==> src/rtl/cory_dist_if.sv <==
// Stream bundle for cory_dist: one tagged valid/ready input, R registered outputs.
// The slave modport is the distributor side, the master modport the producer/consumer side.
interface cory_dist_if #(
  parameter int N = 8,
  parameter int R = 2,
  parameter int D = R * N,
  parameter int S = (R > 1) ? $clog2(R) : 1
);
  logic         i_a_v;
  logic [N-1:0] i_a_d;
  logic [S-1:0] i_a_s;
  logic         i_a_b;
  logic         o_a_r;
  logic [R-1:0] o_zx_v;
  logic [D-1:0] o_zx_d;
  logic [R-1:0] i_zx_r;
  logic         o_err;

  modport slave (
    input  i_a_v, i_a_d, i_a_s, i_a_b, i_zx_r,
    output o_a_r, o_zx_v, o_zx_d, o_err
  );

  modport master (
    output i_a_v, i_a_d, i_a_s, i_a_b, i_zx_r,
    input  o_a_r, o_zx_v, o_zx_d, o_err
  );
endinterface

==> src/rtl/cory_dist.sv <==
// Single-stream to R-stream distributor with a one-entry register stage per output port.
// Optional broadcast to all ports is built only when CORY_DIST_BCAST_EN is defined.
module cory_dist #(
  parameter int N = 8,
  parameter int R = 2,
  parameter int D = R * N,
  parameter int S = (R > 1) ? $clog2(R) : 1
) (
  input  logic          clk,
  input  logic          reset,
  cory_dist_if.slave    bus
);
  localparam logic [S:0] R_LIM = (S + 1)'(R);

  logic [R-1:0]        buf_v_q, buf_v_d;
  logic [R-1:0][N-1:0] buf_d_q, buf_d_d;
  logic                err_q, err_d;

  logic [R-1:0] ld_ok_s;
  logic [R-1:0] load_s;
  logic         in_range_s;
  logic         bcast_s;
  logic         a_r_s;
  logic         xfer_s;

`ifdef CORY_DIST_BCAST_EN
  assign bcast_s = bus.i_a_b;
`else
  logic unused_bcast_s;
  assign unused_bcast_s = bus.i_a_b;
  assign bcast_s        = 1'b0;
`endif

  // Input acceptance, routing decision and next state of every port buffer.
  always_comb begin
    ld_ok_s    = ~buf_v_q | bus.i_zx_r;
    in_range_s = ({1'b0, bus.i_a_s} < R_LIM);
    a_r_s      = 1'b0;
    load_s     = '0;
    buf_v_d    = buf_v_q;
    buf_d_d    = buf_d_q;

    if (reset) begin
      a_r_s = 1'b0;
    end else if (bcast_s) begin
      a_r_s = &ld_ok_s;
    end else if (in_range_s) begin
      a_r_s = ld_ok_s[bus.i_a_s];
    end else begin
      // Out-of-range beats are swallowed so a bad tag can never wedge the input.
      a_r_s = 1'b1;
    end

    xfer_s = bus.i_a_v && a_r_s;

    if (xfer_s && bcast_s) begin
      load_s = '1;
    end else if (xfer_s && in_range_s) begin
      load_s = {{(R-1){1'b0}}, 1'b1} << bus.i_a_s;
    end else begin
      load_s = '0;
    end

    err_d = xfer_s && !bcast_s && !in_range_s;

    // A load wins over a drain, so load+drain in one cycle keeps the port valid.
    for (int k = 0; k < R; k++) begin
      if (load_s[k]) begin
        buf_v_d[k] = 1'b1;
        buf_d_d[k] = bus.i_a_d;
      end else if (buf_v_q[k] && bus.i_zx_r[k]) begin
        buf_v_d[k] = 1'b0;
        buf_d_d[k] = buf_d_q[k];
      end else begin
        buf_v_d[k] = buf_v_q[k];
        buf_d_d[k] = buf_d_q[k];
      end
    end
  end

  // Port buffers and the discard flag.
  always_ff @(posedge clk) begin
    if (reset) begin
      buf_v_q <= '0;
      buf_d_q <= '0;
      err_q   <= 1'b0;
    end else begin
      buf_v_q <= buf_v_d;
      buf_d_q <= buf_d_d;
      err_q   <= err_d;
    end
  end

  assign bus.o_a_r  = a_r_s;
  assign bus.o_zx_v = buf_v_q;
  assign bus.o_zx_d = buf_d_q;
  assign bus.o_err  = err_q;
endmodule
==> src/flat_wrapper.sv <==
// flat-port wrapper written by rule: the top's interface ports become plain ports
module cory_dist_flat 
#(
  parameter int N = 8,
  parameter int R = 2,
  parameter int D = R * N,
  parameter int S = (R > 1) ? $clog2(R) : 1
)
  (clk, reset, bus_i_a_v, bus_i_a_d, bus_i_a_s, bus_i_a_b, bus_i_zx_r, bus_o_a_r, bus_o_zx_v, bus_o_zx_d, bus_o_err);
  cory_dist_if #(.N(N), .R(R), .D(D), .S(S)) bus_i ();
  input  logic clk;
  input  logic reset;
  input wire logic [$bits(bus_i.i_a_v)-1:0] bus_i_a_v;
  input wire logic [$bits(bus_i.i_a_d)-1:0] bus_i_a_d;
  input wire logic [$bits(bus_i.i_a_s)-1:0] bus_i_a_s;
  input wire logic [$bits(bus_i.i_a_b)-1:0] bus_i_a_b;
  input wire logic [$bits(bus_i.i_zx_r)-1:0] bus_i_zx_r;
  output wire logic [$bits(bus_i.o_a_r)-1:0] bus_o_a_r;
  output wire logic [$bits(bus_i.o_zx_v)-1:0] bus_o_zx_v;
  output wire logic [$bits(bus_i.o_zx_d)-1:0] bus_o_zx_d;
  output wire logic [$bits(bus_i.o_err)-1:0] bus_o_err;
  assign bus_i.i_a_v = bus_i_a_v;
  assign bus_i.i_a_d = bus_i_a_d;
  assign bus_i.i_a_s = bus_i_a_s;
  assign bus_i.i_a_b = bus_i_a_b;
  assign bus_i.i_zx_r = bus_i_zx_r;
  assign bus_o_a_r = bus_i.o_a_r;
  assign bus_o_zx_v = bus_i.o_zx_v;
  assign bus_o_zx_d = bus_i.o_zx_d;
  assign bus_o_err = bus_i.o_err;
  cory_dist #(.N(N), .R(R), .D(D), .S(S)) u_core (.clk(clk), .reset(reset), .bus(bus_i));
endmodule
==> config.mk <==
export PLATFORM = asap7
export DESIGN_NAME = cory_dist_flat
export DESIGN_NICKNAME = d
export VERILOG_FILES = /design/src/rtl/cory_dist_if.sv /design/src/rtl/cory_dist.sv /design/src/flat_wrapper.sv
export SDC_FILE = /design/constraint.sdc
export NUM_CORES = 1
export LEC_CHECK = 0
export ABC_AREA = 1
export BUFFER_PORTS_ARGS = -buffer_cell BUFx2_ASAP7_75t_R
export CAP_MARGIN = 20
export CORE_UTILIZATION = 41
export CORNER = BC
export CTS_CLUSTER_DIAMETER = 8
export DETAILED_ROUTE_END_ITERATION = 8
export PLACE_DENSITY = 0.68
export SETUP_SLACK_MARGIN = 15.0
export SYNTH_ARGS = -nofsm -noshare
export SYNTH_HDL_FRONTEND = slang
export SYNTH_SLANG_ARGS = --single-unit
==> constraint.sdc <==
# times in ps, capacitances in fF
create_clock -name clk -period 190 [get_ports clk]
set_input_delay 28.5 -clock clk [delete_from_list [all_inputs] [get_ports clk]]
set_output_delay 28.5 -clock clk [all_outputs]
set_load 2 [all_outputs]
### Yosys cells after proc, flatten, opt, wreduce, memory -nomap -nowiden

Cells that the tools add are included.

* flip-flop bits (word level): 18
* bits in latches: 0
* bits in writable memories: 0
* ROM bits: 0
* logic and storage cells: 21
* memories kept: 0

* add/subtract/negate cells: 0
* $mul: 0
* divide/modulo/power cells: 0
* magnitude comparators: 1
* equal/unequal tests: 0
* shift operators: 1
* mux-type cells: 8
* bitwise logic cells: 2
* reductions and logical operators: 5

Operators with widths (count)
* 1-bit 2-to-1 mux: 7
* 2-bit nonzero test: 2
* 1-bit logical AND: 3
* 1-bit by 2-bit < comparator with 1-bit output, second input constant: 1
* 2-bit 2-to-1 mux: 1
* 2-bit inverter: 1
* 2-bit OR: 1
* 1-bit by 1-bit << shifter with 2-bit output, first input constant: 1

### Depth between registers and ports, before layout

Gate-level depths: netlist of run 1.

* depth in word-level cells: 8
* depth in mapped cells: 6
* mapped depth without buffers: 6

### Least setup slack after synthesis of run 1

Ideal clock, no wire load.

* kind: flip-flop to flip-flop
* from: reg u_core.buf_v_q[1], in the netlist u_core.bus.o_zx_v[1]
* to: reg u_core.buf_d_q (netlist bit u_core.bus.o_zx_d[13])
* arrival: 140.6 ps
* required time: 175.0 ps
* setup slack: 34.3 ps
* stages on the path, launching flop included: 7
* path through: DFFHQNx1 -> NOR2x2 -> OR4x1 -> BUFx6f -> BUFx4f -> AOI21x1 -> OA21x2

* word-level cells in the longest chain between the ends: 7

RTL lines
* from (decl): line cory_dist.sv:15 `logic [R-1:0] buf_v_q, buf_v_d;`
* from (signal assigned): line cory_dist.sv:88 `buf_v_q <= buf_v_d;`
* 2-bit inverter: line cory_dist.sv:36 `ld_ok_s = ~buf_v_q | bus.i_zx_r;`
* 2-bit OR: line cory_dist.sv:36
* 1-bit 2-to-1 mux (not written as such) (2 in a row): line cory_dist.sv:48 `a_r_s = ld_ok_s[bus.i_a_s];`
* 1-bit 2-to-1 mux: line cory_dist.sv:43 `if (reset) begin`
* 1-bit logical AND: line cory_dist.sv:54 `xfer_s = bus.i_a_v && a_r_s;`
* 2-bit 2-to-1 mux: line cory_dist.sv:58 `end else if (xfer_s && in_range_s) begin`
* to (signal assigned): line cory_dist.sv:89 `buf_d_q <= buf_d_d;`
* to (decl): line cory_dist.sv:16 `logic [R-1:0][N-1:0] buf_d_q, buf_d_d;`

No other way between the ends. The select of a mux whose other input is x is not followed.
A chain may end at the register's enable or synchronous reset.

### Final worst setup path of run 1

* from: reg u_core.buf_v_q[0], in the netlist u_core.bus.o_zx_v[0]
* to: out bus_o_a_r

* word-level cells in the longest chain between the ends: 5

RTL lines
* 2-bit inverter: line cory_dist.sv:36
* 2-bit OR: line cory_dist.sv:36
* 1-bit 2-to-1 mux (not written as such) (2 in a row): line cory_dist.sv:48
* 1-bit 2-to-1 mux: line cory_dist.sv:43
* to (decl): line flat_wrapper.sv:18 `output wire logic [$bits(bus_i.o_a_r)-1:0] bus_o_a_r;`

No other way between the ends. The select of a mux whose other input is x is not followed.

==> summary.md, run 1 <==
| Metric | Value |
|---|---|
| Register-to-register setup slack | `36 ps` |
| Synth Instances | `100` |
| Hold_buf cts | `0` |
| Clock buffer depth | `2` |
| Non-filler cells, final | `175` |
| Avg Synthesized Cell Area | `0.1280 um^2` |
| Clock slew at reported path FFs | `23 ps` |
| Power per cell area | `17620 mW/mm^2` |
| Critical Path Sink Type | `primary output` |
| Dpl cell area | `15.83 um^2` |
| GP Congestion | `0.4911` |
| TritonCTS clock tree | `done` |
| Worst endpoint required time | `162 ps` |
| Commonest cells after routing, fill and taps aside | `BUFx2, INVx1, DFFHQNx1, AOI21x1, NAND2x1` |
| Slew margin rel. | `83.02%` |
| Cell Chain, Critical Path | `NOR2x1 > NAND2x1 > NAND2x1 > INVx1 > BUFx2` |
| Design area | `16.26 um^2` |
| Worst vdd ir | `7103 uV` |
| Largest net degree at the start of global routing | `19` |
| Vias | `875` |
| IO Pins | `35` |
| Synth Cell Area | `12.80 um^2` |
| Slowest CP cell | `DFFHQNx1` |
| Core ar. | `29.74 um^2` |
| First-pass GRT wire length | `346 um` |
| Routed WL | `204 um` |
| Fin crit share | `89.43%` |
| Post-route clock skew | `2.181 ps` |
| CP most frequent cell | `NAND2x1` |
| Share of cells above drive strength 1 | `39.26%` |
| Slew Viols, Final | `0` |
| Leak | `9.258 nW` |
| Post-cts repair resize count | `0` |
| Final setup violation count | `0` |
| TritonRoute pass-1 iters | `2` |
| CP Class | `register to primary output` |
| Setup Buffers After CTS | `0` |
| Die ar. | `57.56 um^2` |
| Crit path DAT | `141 ps` |
| Vias in the first global route | `870` |
| CTS root buffer | `BUFx2` |
| Yosys cell types | `17` |
| HP Class | `input port to register` |
| Die Ht | `7.587 um` |
| CP max FO | `2` |
| Minimum clock period | `169.9 ps` |
| Skew-Pair Late Insertion Delay | `33 ps` |
| RSZ-0062 raised after global routing | `false` |
| Diode count | `0` |
| WHS | `9.320 ps` |
| Setup crit start kind | `register` |
| Initial core utilization | `43.04%` |
| Wirelength per Cell | `1.166 um` |
| Tot GR Track Use | `4.544%` |
| Grt ovf | `0` |
| Initial DRC count | `14` |
| NumNets Final | `151` |
| YS warnings | `1` |
| Via/cell ratio | `5.000` |
| Row count | `20` |
| Slew @ Worst Pin | `54.32 ps` |
| # placed instances | `170` |
| Sequential share of the synthesized area | `41.00%` |
| Largest stage delay, worst path | `43 ps` |
| Maxcap violations | `0` |
| Max Clock Freq | `5885 MHz` |
| Commonest non-fill, non-tap cell in the layout | `BUFx2` |
| Area grow syn2layout | `27.00%` |
| Die width | `7.587 um` |
| Status | `complete, no violations` |
| Sum Neg Setup Slack | `0 ps` |
| Dpl hpwl | `164.6 um` |
| # clock sinks | `18` |
| Post-synth net total | `115` |
| Inserted Clock Buffers | `3` |
| H-tree Lvls | `1` |
| IO buf count | `32` |
| Hold Vio Cnt, Final | `0` |
| Total power | `0.0002865 W` |
| Seq cells post-synth | `18` |
| Final ANT Viol Nets | `0` |
| DRC viols | `0` |
[logic make-up (layout without fill, tap and decap cells)]
| family | after synthesis | in the layout | synth area share, % |
|---|---|---|---|
| AOI/OAI and AO/OA | 35 | 35 | 30.75 |
| buffers and inverters | 31 | 66 | 15.03 |
| DFF | 18 | 18 | 41.00 |
| other | 1 | 1 | 0.3417 |
| and+or+nand+nor | 15 | 15 | 12.87 |
[stage by stage]
step	setup WS, ps	utilization, %
after floorplan	34.34	-
after global placement	39.81	53.24
after detailed placement	38.18	53.24
after CTS	17.90	54.36
after global routing	15.05	54.66
final	20.09	54.66
[Yosys cell counts (all sizes together)]
cell type / n / area share (%)
NAND2: 10 / 6.8
DFFHQN: 18 / 41
INV: 25 / 8.7
OAI21: 9 / 8.2
AOI21: 17 / 15
NOR2: 3 / 3.0
NAND3: 1 / 2.3
AO21: 1 / 0.68
OR4: 1 / 0.80
BUF: 6 / 6.4
OA21: 8 / 6.4
TIELO: 1 / 0.34
[worst max-delay path, delay by kind of cell (launching register included)]
kind,cells,cell delay [ps]
simple gates,3,44
flops,1,43
buf+inv,2,20
[report_power, final]
group	leakage [nW]	switching (W)	internal [W]	total [W]
Clock	0.217	0.0000455	0.0000341	0.0000796
Sequential	2.95	0.00000368	0.000150	0.000154
Combinational	6.09	0.0000305	0.0000226	0.0000531
Total	9.26	0.0000797	0.000207	0.000286
[state kept, by name (all words and copies together) (netlist names)]
| register | cells |
|---|---|
| u_core.bus.o_zx_d | 16 |
| u_core.bus.o_zx_v | 2 |
[metal layers]
metal	part of all wire (%)	routed length, um	GRT usage, %	vias up
M7	0	0	0	-
M6	0	0	0	0
M5	6.4	13	2.256	0
M4	11	23	2.708	19
M3	43	87	7.926	43
M2	39	80	9.736	440
M1	-	-	-	373
[final cells by class]
cell class	count	area (um^2)
tap	40	1.166
sequential	18	5.249
fill	176	13.49
inverter	25	1.108
multi-input combinational	50	5.584
tie	1	0.04374
timing repair buffer	37	2.770
clock buffer	4	0.3353
[worst paths after layout]
path,start,end,cells past startpoint
worst max-delay path,u_core.bus.o_zx_v[0]$_SDFFE_PP0P_,bus_o_a_r,5
worst min-delay path,bus_i_a_d[4],u_core.bus.o_zx_d[12]$_SDFFE_PP0P_,2
worst max register to register,u_core.bus.o_zx_v[1]$_SDFFE_PP0P_,u_core.bus.o_zx_d[5]$_SDFFE_PP0P_,7
worst min register to register,u_core.bus.o_zx_d[6]$_SDFFE_PP0P_,u_core.bus.o_zx_d[6]$_SDFFE_PP0P_,3
(Power assumes the default switching activity.)
==> run 2: changes to the inputs <==
--- a/config.mk
+++ b/config.mk
@@ -12,8 +12,9 @@
 export CORNER = BC
 export CTS_CLUSTER_DIAMETER = 8
 export DETAILED_ROUTE_END_ITERATION = 8
-export PLACE_DENSITY = 0.68
+export PLACE_DENSITY = 0.65
 export SETUP_SLACK_MARGIN = 15.0
+export SLEW_MARGIN = 20
 export SYNTH_ARGS = -nofsm -noshare
 export SYNTH_HDL_FRONTEND = slang
 export SYNTH_SLANG_ARGS = --single-unit
==> constraint.sdc (replaced) <==
# times in ps, capacitances in fF
create_clock -name clk -period 210 [get_ports clk]
set_input_delay 31.5 -clock clk [delete_from_list [all_inputs] [get_ports clk]]
set_output_delay 31.5 -clock clk [all_outputs]
set_load 2 [all_outputs]
==> run 2 against run 1 <==
Effect of this change: core utilization shrank 0.59 points; routed wire length is the same; combinational power shrank 12%; die area is the same; clock skew grew 0.18 ps; critical path depth is the same; hold slack gained 3.4 ps; largest cell class unchanged; count of clock-buffer cells in the layout is the same; non-clock buffer count shrank 2.
==> summary.md, run 2 (synthesis gave the netlist of run 1 again) <==
| Metric | Value |
|---|---|
| Max Clock Freq | `5778 MHz` |
| Slew margin rel. | `82.45% (was 83.02%)` |
| Hold_sp | `bus_i_a_d[4] (unchanged)` |
| Register-to-register setup slack | `45 ps (was 36 ps)` |
| Hold Path Cell Cnt | `2 (unchanged)` |
| Worst endpoint required time | `179 ps (was 162 ps)` |
| Setup crit start kind | `register (unchanged)` |
| Sum Neg Setup Slack | `0 ps (unchanged)` |
| Status | `complete, no violations (unchanged)` |
| Initial DRC count | `7 (was 14)` |
| Diode count | `0 (unchanged)` |
| Slew @ Worst Pin | `56.16 ps (was 54.32 ps)` |
| GP Congestion | `0.4864 (was 0.4911)` |
| Skew-Pair Late Insertion Delay | `33 ps (about the same)` |
| CP Class | `register to primary output (unchanged)` |
| Max reg flops | `16 (unchanged)` |
| Total power | `0.0002577 W (was 0.0002865 W)` |
| TritonCTS clock tree | `done (unchanged)` |
| Register area | `5.249 um^2 (unchanged)` |
| R2R Path End | `u_core.bus.o_zx_d[3]$_SDFFE_PP0P_ (was u_core.bus.o_zx_d[5]$_SDFFE_PP0P_)` |
| Die Ht | `7.587 um (unchanged)` |
| Dpl cell area | `15.75 um^2 (was 15.83 um^2)` |
| Commonest cells after routing, fill and taps aside | `BUFx2, INVx1, DFFHQNx1, AOI21x1, NAND2x1 (unchanged)` |
| Fill cell count | `179 (was 176)` |
| Worst r2r path cells | `6 (was 7)` |
| First-pass GRT wire length | `348 um (was 346 um)` |
| IO Pins | `35 (unchanged)` |
| Power per cell area | `16030 mW/mm^2 (was 17620 mW/mm^2)` |
| Die width | `7.587 um (unchanged)` |
| Switching power share of the total | `27.81% (was 27.83%)` |
| Final ANT Viol Nets | `0 (unchanged)` |
| Fin crit share | `82.42%` |
| Critical Path Sink Type | `primary output (unchanged)` |
| Hold_buf cts | `0 (unchanged)` |
| Comb pwr share | `18.2% (was 18.5%)` |
| Slew Viols, Final | `0 (unchanged)` |
| Largest net degree at the start of global routing | `19 (unchanged)` |
| Non-filler cells, final | `173 (was 175)` |
| Core ar. | `29.74 um^2 (unchanged)` |
| Commonest non-fill, non-tap cell in the layout | `BUFx2 (unchanged)` |
| Share of cells above drive strength 1 | `38.35% (was 39.26%)` |
| Leak | `9.095 nW (was 9.258 nW)` |
| RSZ-0062 raised after global routing | `false (unchanged)` |
| DRC viols | `0 (unchanged)` |
| Die ar. | `57.56 um^2 (unchanged)` |
| Crit path DAT | `142 ps (was 141 ps)` |
| Vias in the first global route | `897 (was 870)` |
| Routed WL | `204 um (unchanged)` |
| Post-cts repair resize count | `0 (unchanged)` |
| CTS root buffer | `BUFx2 (unchanged)` |
| NumNets Final | `149 (was 151)` |
| Area grow syn2layout | `25.63% (was 27.00%)` |
| Part of the power in registers | `54.0% (was 53.7%)` |
| Critical R2R Launch | `u_core.bus.o_zx_v[1]$_SDFFE_PP0P_ (unchanged)` |
| Initial core utilization | `43.04% (unchanged)` |
| WHS Endpoint | `u_core.bus.o_zx_d[12]$_SDFFE_PP0P_ (unchanged)` |
| H-tree Lvls | `1 (unchanged)` |
| TritonRoute pass-1 iters | `2 (unchanged)` |
| HP Class | `input port to register (unchanged)` |
| Minimum clock period | `173.1 ps` |
| Final setup violation count | `0 (unchanged)` |
| Internal cell power | `0.0001860 W (was 0.0002067 W)` |
| # clock sinks | `18 (unchanged)` |
| IO buf count | `32 (unchanged)` |
| Area of the multi-input gates | `5.584 um^2 (unchanged)` |
| Clock power frac | `27.8% (about the same)` |
| Clock buffer depth | `2 (unchanged)` |
| Via/cell ratio | `4.902 (was 5.000)` |
| Wirelength per Cell | `1.179 um (was 1.166 um)` |
| # placed instances | `169 (was 170)` |
| Design area | `16.08 um^2 (was 16.26 um^2)` |
| Row count | `20 (unchanged)` |
| CP max FO | `2 (unchanged)` |
| Hold Vio Cnt, Final | `0 (unchanged)` |
| Clock slew at reported path FFs | `23 ps (about the same)` |
| Tot GR Track Use | `4.582% (was 4.544%)` |
| Grt ovf | `0 (unchanged)` |
| Dpl hpwl | `164.1 um (was 164.6 um)` |
| Psw | `0.00007168 W (was 0.00007973 W)` |
| Inserted Clock Buffers | `3 (unchanged)` |
| Vias | `848 (was 875)` |
| Post-route clock skew | `2.361 ps (was 2.181 ps)` |
| Setup Buffers After CTS | `0 (unchanged)` |
| Worst vdd ir | `5829 uV (was 7103 uV)` |
| Util after Layout | `54.07% (was 54.66%)` |
| Maxcap violations | `0 (unchanged)` |
-- run 2: worst max-delay path by stage --
stage | cells past startpoint | end | startpoint | slack, ps
after global routing | 5 | bus_o_a_r | u_core.bus.o_zx_v[1]$_SDFFE_PP0P_ | 31
final | 5 | bus_o_a_r | u_core.bus.o_zx_v[0]$_SDFFE_PP0P_ | 37
after CTS | 5 | bus_o_a_r | u_core.bus.o_zx_v[1]$_SDFFE_PP0P_ | 36
after floorplan | 6 | u_core.bus.o_zx_d[13]$_SDFFE_PP0P_ | u_core.bus.o_zx_v[1]$_SDFFE_PP0P_ | 54
after detailed placement | 7 | u_core.bus.o_zx_d[3]$_SDFFE_PP0P_ | bus_i_zx_r[0] | 40
after global placement | 7 | u_core.bus.o_zx_d[5]$_SDFFE_PP0P_ | bus_i_zx_r[0] | 41
-- run 2: per-layer routing --
metal / GRT usage, % / vias to the layer above / routed length, um
M2: 9.736 / 417 / 85
M7: 0 / - / 0
M4: 2.495 / 19 / 21
M6: 0 / 0 / 0
M3: 8.360 / 43 / 84
M1: - / 369 / -
M5: 2.111 / 0 / 12
-- run 2: critical path: stages, from the launching register on --
cell,delay [ps]
DFFHQNx1,43
NOR2x1,16
NAND2x1,20
NAND2x1,8
INVx1,6
BUFx2,14
-- run 2: area by class of cell --
class	instances	area share, %
Tie cell	1	0.2720
Clock buffer	4	2.085
Multi-Input combinational cell	50	34.72
Tap cell	40	7.253
Sequential cell	18	32.64
Inverter	25	6.890
Timing Repair Buffer	35	16.14
-- run 2: power by group through the flow --
stage	Combinational, W	Sequential (W)	Clock, W
floorplan	0.0000342	0.000144	0
global placement	0.0000471	0.000144	0
detailed placement	0.0000473	0.000144	0
CTS	0.0000475	0.000139	0.0000736
global route	0.0000493	0.000140	0.0000762
finish	0.0000469	0.000139	0.0000717
-- run 2: through the flow --
stage                     worst slack (ps)  hold slack [ps]
final                                36.92            12.73
after global routing                 31.30            11.33
after CTS                            35.61            11.93
after detailed placement             40.26            43.69
after global placement               41.44            43.33
after floorplan                      54.34            36.34
==> run 3: changes to the inputs <==
--- a/config.mk
+++ b/config.mk
@@ -12,7 +12,7 @@
 export CORNER = BC
 export CTS_CLUSTER_DIAMETER = 8
 export DETAILED_ROUTE_END_ITERATION = 8
-export PLACE_DENSITY = 0.65
+export PLACE_DENSITY = 0.68
 export SETUP_SLACK_MARGIN = 15.0
 export SLEW_MARGIN = 20
 export SYNTH_ARGS = -nofsm -noshare
==> constraint.sdc (replaced) <==
# times in ps, capacitances in fF
create_clock -name clk -period 150 [get_ports clk]
set_input_delay 22.5 -clock clk [delete_from_list [all_inputs] [get_ports clk]]
set_output_delay 22.5 -clock clk [all_outputs]
set_load 2 [all_outputs]
==> run 3 against run 2 <==
Effect of this change: the flow now finishes with violations (negative setup slack); sequential power grew 40%; via count grew 7.8%; register-to-register slack lost 48 ps; sequential share of layout area shrank 1.5 points; clock power grew 13%; hold slack lost 8.7 ps; setup slack lost 41 ps; non-clock buffer count grew 7; flip-flop and latch count is the same.
==> summary.md, run 3 (synthesis gave the netlist of run 1 again) <==
| Metric | Value |
|---|---|
| Status | `finished, violations left (was complete, no violations)` |
| Violations in the final reports | `negative setup slack` |
| Die ar. | `57.56 um^2 (unchanged)` |
| Crit path DAT | `131 ps (was 142 ps)` |
| Area grow syn2layout | `31.67% (was 25.63%)` |
| Dpl hpwl | `167.7 um (was 164.1 um)` |
| Crit path to | `bus_o_a_r (unchanged)` |
| Slowest CP cell | `DFFHQNx1 (unchanged)` |
| Worst vdd ir | `8503 uV (was 5829 uV)` |
| Cell Chain, Critical Path | `NOR2x2 > AOI21x1 > NAND2x1 > INVx1 > BUFx3 (was NOR2x1 > NAND2x1 > NAND2x1 > INVx1 > BUFx2)` |
| Part of the power in registers | `55.8% (was 54.0%)` |
| Inserted Clock Buffers | `3 (unchanged)` |
| Critical path origin | `u_core.bus.o_zx_v[1]$_SDFFE_PP0P_ (was u_core.bus.o_zx_v[0]$_SDFFE_PP0P_)` |
| Total power | `0.0003486 W (was 0.0002577 W)` |
| Clock power frac | `23.3% (was 27.8%)` |
| M3 Use GR | `8.849% (was 8.360%)` |
| Die Ht | `7.587 um (unchanged)` |
| GP Congestion | `0.4898 (was 0.4864)` |
| GR Util M4 | `2.566% (was 2.495%)` |
| Util after Layout | `56.67% (was 54.07%)` |
| Slew Viols, Final | `0 (unchanged)` |
| WHS | `4.043 ps (was 12.73 ps)` |
| Worst r2r path cells | `6 (unchanged)` |
| NumNets Final | `157 (was 149)` |
| HP Class | `input port to register (unchanged)` |
| Clock buffer depth | `2 (unchanged)` |
| Routed WL | `214 um (was 204 um)` |
| CTS root buffer | `BUFx2 (unchanged)` |
| Slew @ Worst Pin | `54.16 ps (was 56.16 ps)` |
| DRC viols | `0 (unchanged)` |
| Grt ovf | `0 (unchanged)` |
| Setup crit start kind | `register (unchanged)` |
| Clock slew at reported path FFs | `22 ps (was 23 ps)` |
| Hold_buf cts | `0 (unchanged)` |
| Minimum clock period | `153.8 ps` |
| CP max FO | `3 (was 2)` |
| Via/cell ratio | `5.078 (was 4.902)` |
| Wirelength per Cell | `1.189 um (was 1.179 um)` |
| Vias in the first global route | `893 (was 897)` |
| Commonest cells after routing, fill and taps aside | `BUFx2, INVx1, DFFHQNx1, AOI21x1, NAND2x1 (unchanged)` |
| Core ar. | `29.74 um^2 (unchanged)` |
| Initial core utilization | `43.04% (unchanged)` |
| H-tree Lvls | `1 (unchanged)` |
| Max Clock Freq | `6504 MHz` |
| Final setup violation count | `17 (was 0)` |
| Row count | `20 (unchanged)` |
| M2 Use GR | `10.98% (was 9.736%)` |
| Skew-Pair Late Insertion Delay | `32 ps (was 33 ps)` |
| Comb pwr share | `20.9% (was 18.2%)` |
| RSZ-0062 raised after global routing | `true (was false)` |
| IO Pins | `35 (unchanged)` |
| Psw | `0.00009923 W (was 0.00007168 W)` |
| Critical Path Sink Type | `primary output (unchanged)` |
| TritonRoute pass-1 iters | `2 (unchanged)` |
| Switching power share of the total | `28.46% (was 27.81%)` |
| Maxcap violations | `0 (unchanged)` |
| Critical R2R Launch | `u_core.bus.o_zx_v[1]$_SDFFE_PP0P_ (unchanged)` |
| First-pass GRT wire length | `368 um (was 348 um)` |
| R2R Path End | `u_core.bus.o_zx_d[13]$_SDFFE_PP0P_ (was u_core.bus.o_zx_d[3]$_SDFFE_PP0P_)` |
| Die width | `7.587 um (unchanged)` |
| Largest stage delay, worst path | `47 ps (was 43 ps)` |
| # clock sinks | `18 (unchanged)` |
| Gr busiest metal | `M2 (unchanged)` |
| Tot GR Track Use | `4.894% (was 4.582%)` |
| Leak | `10.07 nW (was 9.095 nW)` |
| Hold Vio Cnt, Final | `0 (unchanged)` |
| Post-route clock skew | `2.326 ps (was 2.361 ps)` |
| Fin crit share | `102.5%` |
| Max reg flops | `16 (unchanged)` |
| Slew margin rel. | `83.07% (was 82.45%)` |
| Power per cell area | `20680 mW/mm^2 (was 16030 mW/mm^2)` |
| Vias | `914 (was 848)` |
| Largest net degree at the start of global routing | `19 (unchanged)` |
| Final ANT Viol Nets | `0 (unchanged)` |
| Register-to-register setup slack | `-3 ps (was 45 ps)` |
| Worst endpoint required time | `128 ps (was 179 ps)` |
| IO buf count | `32 (unchanged)` |
| Share of cells above drive strength 1 | `41.43% (was 38.35%)` |
| Commonest non-fill, non-tap cell in the layout | `BUFx2 (unchanged)` |
| TritonCTS clock tree | `done (unchanged)` |
| CP Class | `register to primary output (unchanged)` |
| Final Worst Setup Slack | `-3.760 ps (was 36.92 ps)` |
| Initial DRC count | `13 (was 7)` |
| Diode count | `0 (unchanged)` |
| Internal cell power | `0.0002494 W (was 0.0001860 W)` |
## run 3: cell types whose count changed in the layout (fill, tap and decap cells not counted), sizes merged
cell / change
NOR2: +1
BUF: +6
## run 3: repair_timing
action | 4_1_cts | 5_1_grt
cloned | 1 | 0
resized for setup | 4 | 0
setup endpoints to repair | 19 | 19
setup buffers | 5 | 1
pin swaps | 19 | 2
## run 3: stage by stage
stage / setup TNS, ps / setup WS, ps / cells / cell area, um^2
floorplan: -33.32 / -3.657 / 100 / 12.83
detailed placement: 0 / 5.238 / 170 / 15.89
CTS: -21.28 / -4.801 / 179 / 16.77
global route: -121.3 / -9.631 / 180 / 16.85
global placement: 0 / 5.923 / 170 / 15.89
finish: -28.61 / -3.760 / 180 / 16.85
## run 3: worst min path at each step
stage            startpoint                            endpoint  slack [ps]  cells past startpoint
2_1_floorplan  bus_i_a_d[0]   u_core.bus.o_zx_d[0]$_SDFFE_PP0P_          27                      2
6_report       bus_i_a_d[5]  u_core.bus.o_zx_d[13]$_SDFFE_PP0P_           4                      2
4_1_cts        bus_i_a_d[5]  u_core.bus.o_zx_d[13]$_SDFFE_PP0P_           4                      2
3_3_place_gp   bus_i_a_d[2]  u_core.bus.o_zx_d[10]$_SDFFE_PP0P_          41                      2
3_5_place_dp   bus_i_a_d[2]  u_core.bus.o_zx_d[10]$_SDFFE_PP0P_          42                      2
5_1_grt        bus_i_a_d[1]   u_core.bus.o_zx_d[9]$_SDFFE_PP0P_           3                      2
## run 3: critical path, delay by kind of cell (launching register included)
family | cells | cell delay (ps)
flip-flops | 1 | 47
AO/OA/AOI/OAI | 1 | 13
AND/OR/NAND/NOR | 2 | 19
buffers and inverters | 2 | 19
## run 3: metal layers
metal  wire (um)  up-vias
M6             0        0
M7             0        -
M2            87      462
M1             -      386
M3            96       50
M4            22       16
M5             8        0
## run 3: power groups by stage
| stage | Sequential [W] | Combinational [W] | Clock [W] |
|---|---|---|---|
| 6_report | 0.000195 | 0.0000728 | 0.0000813 |
| 3_5_place_dp | 0.000202 | 0.0000677 | 0 |
| 4_1_cts | 0.000195 | 0.0000731 | 0.0000829 |
| 5_1_grt | 0.000195 | 0.0000765 | 0.0000869 |
| 2_1_floorplan | 0.000202 | 0.0000482 | 0 |
| 3_3_place_gp | 0.000202 | 0.0000672 | 0 |
## run 3: cell type report
class / instances / area, um^2
Timing Repair Buffer: 42 / 3.339
Tap cell: 40 / 1.166
Inverter: 25 / 1.108
Sequential cell: 18 / 5.249
Clock buffer: 3 / 0.2187
Fill cell: 175 / 12.89
Multi-Input combinational cell: 51 / 5.730
Tie cell: 1 / 0.04374
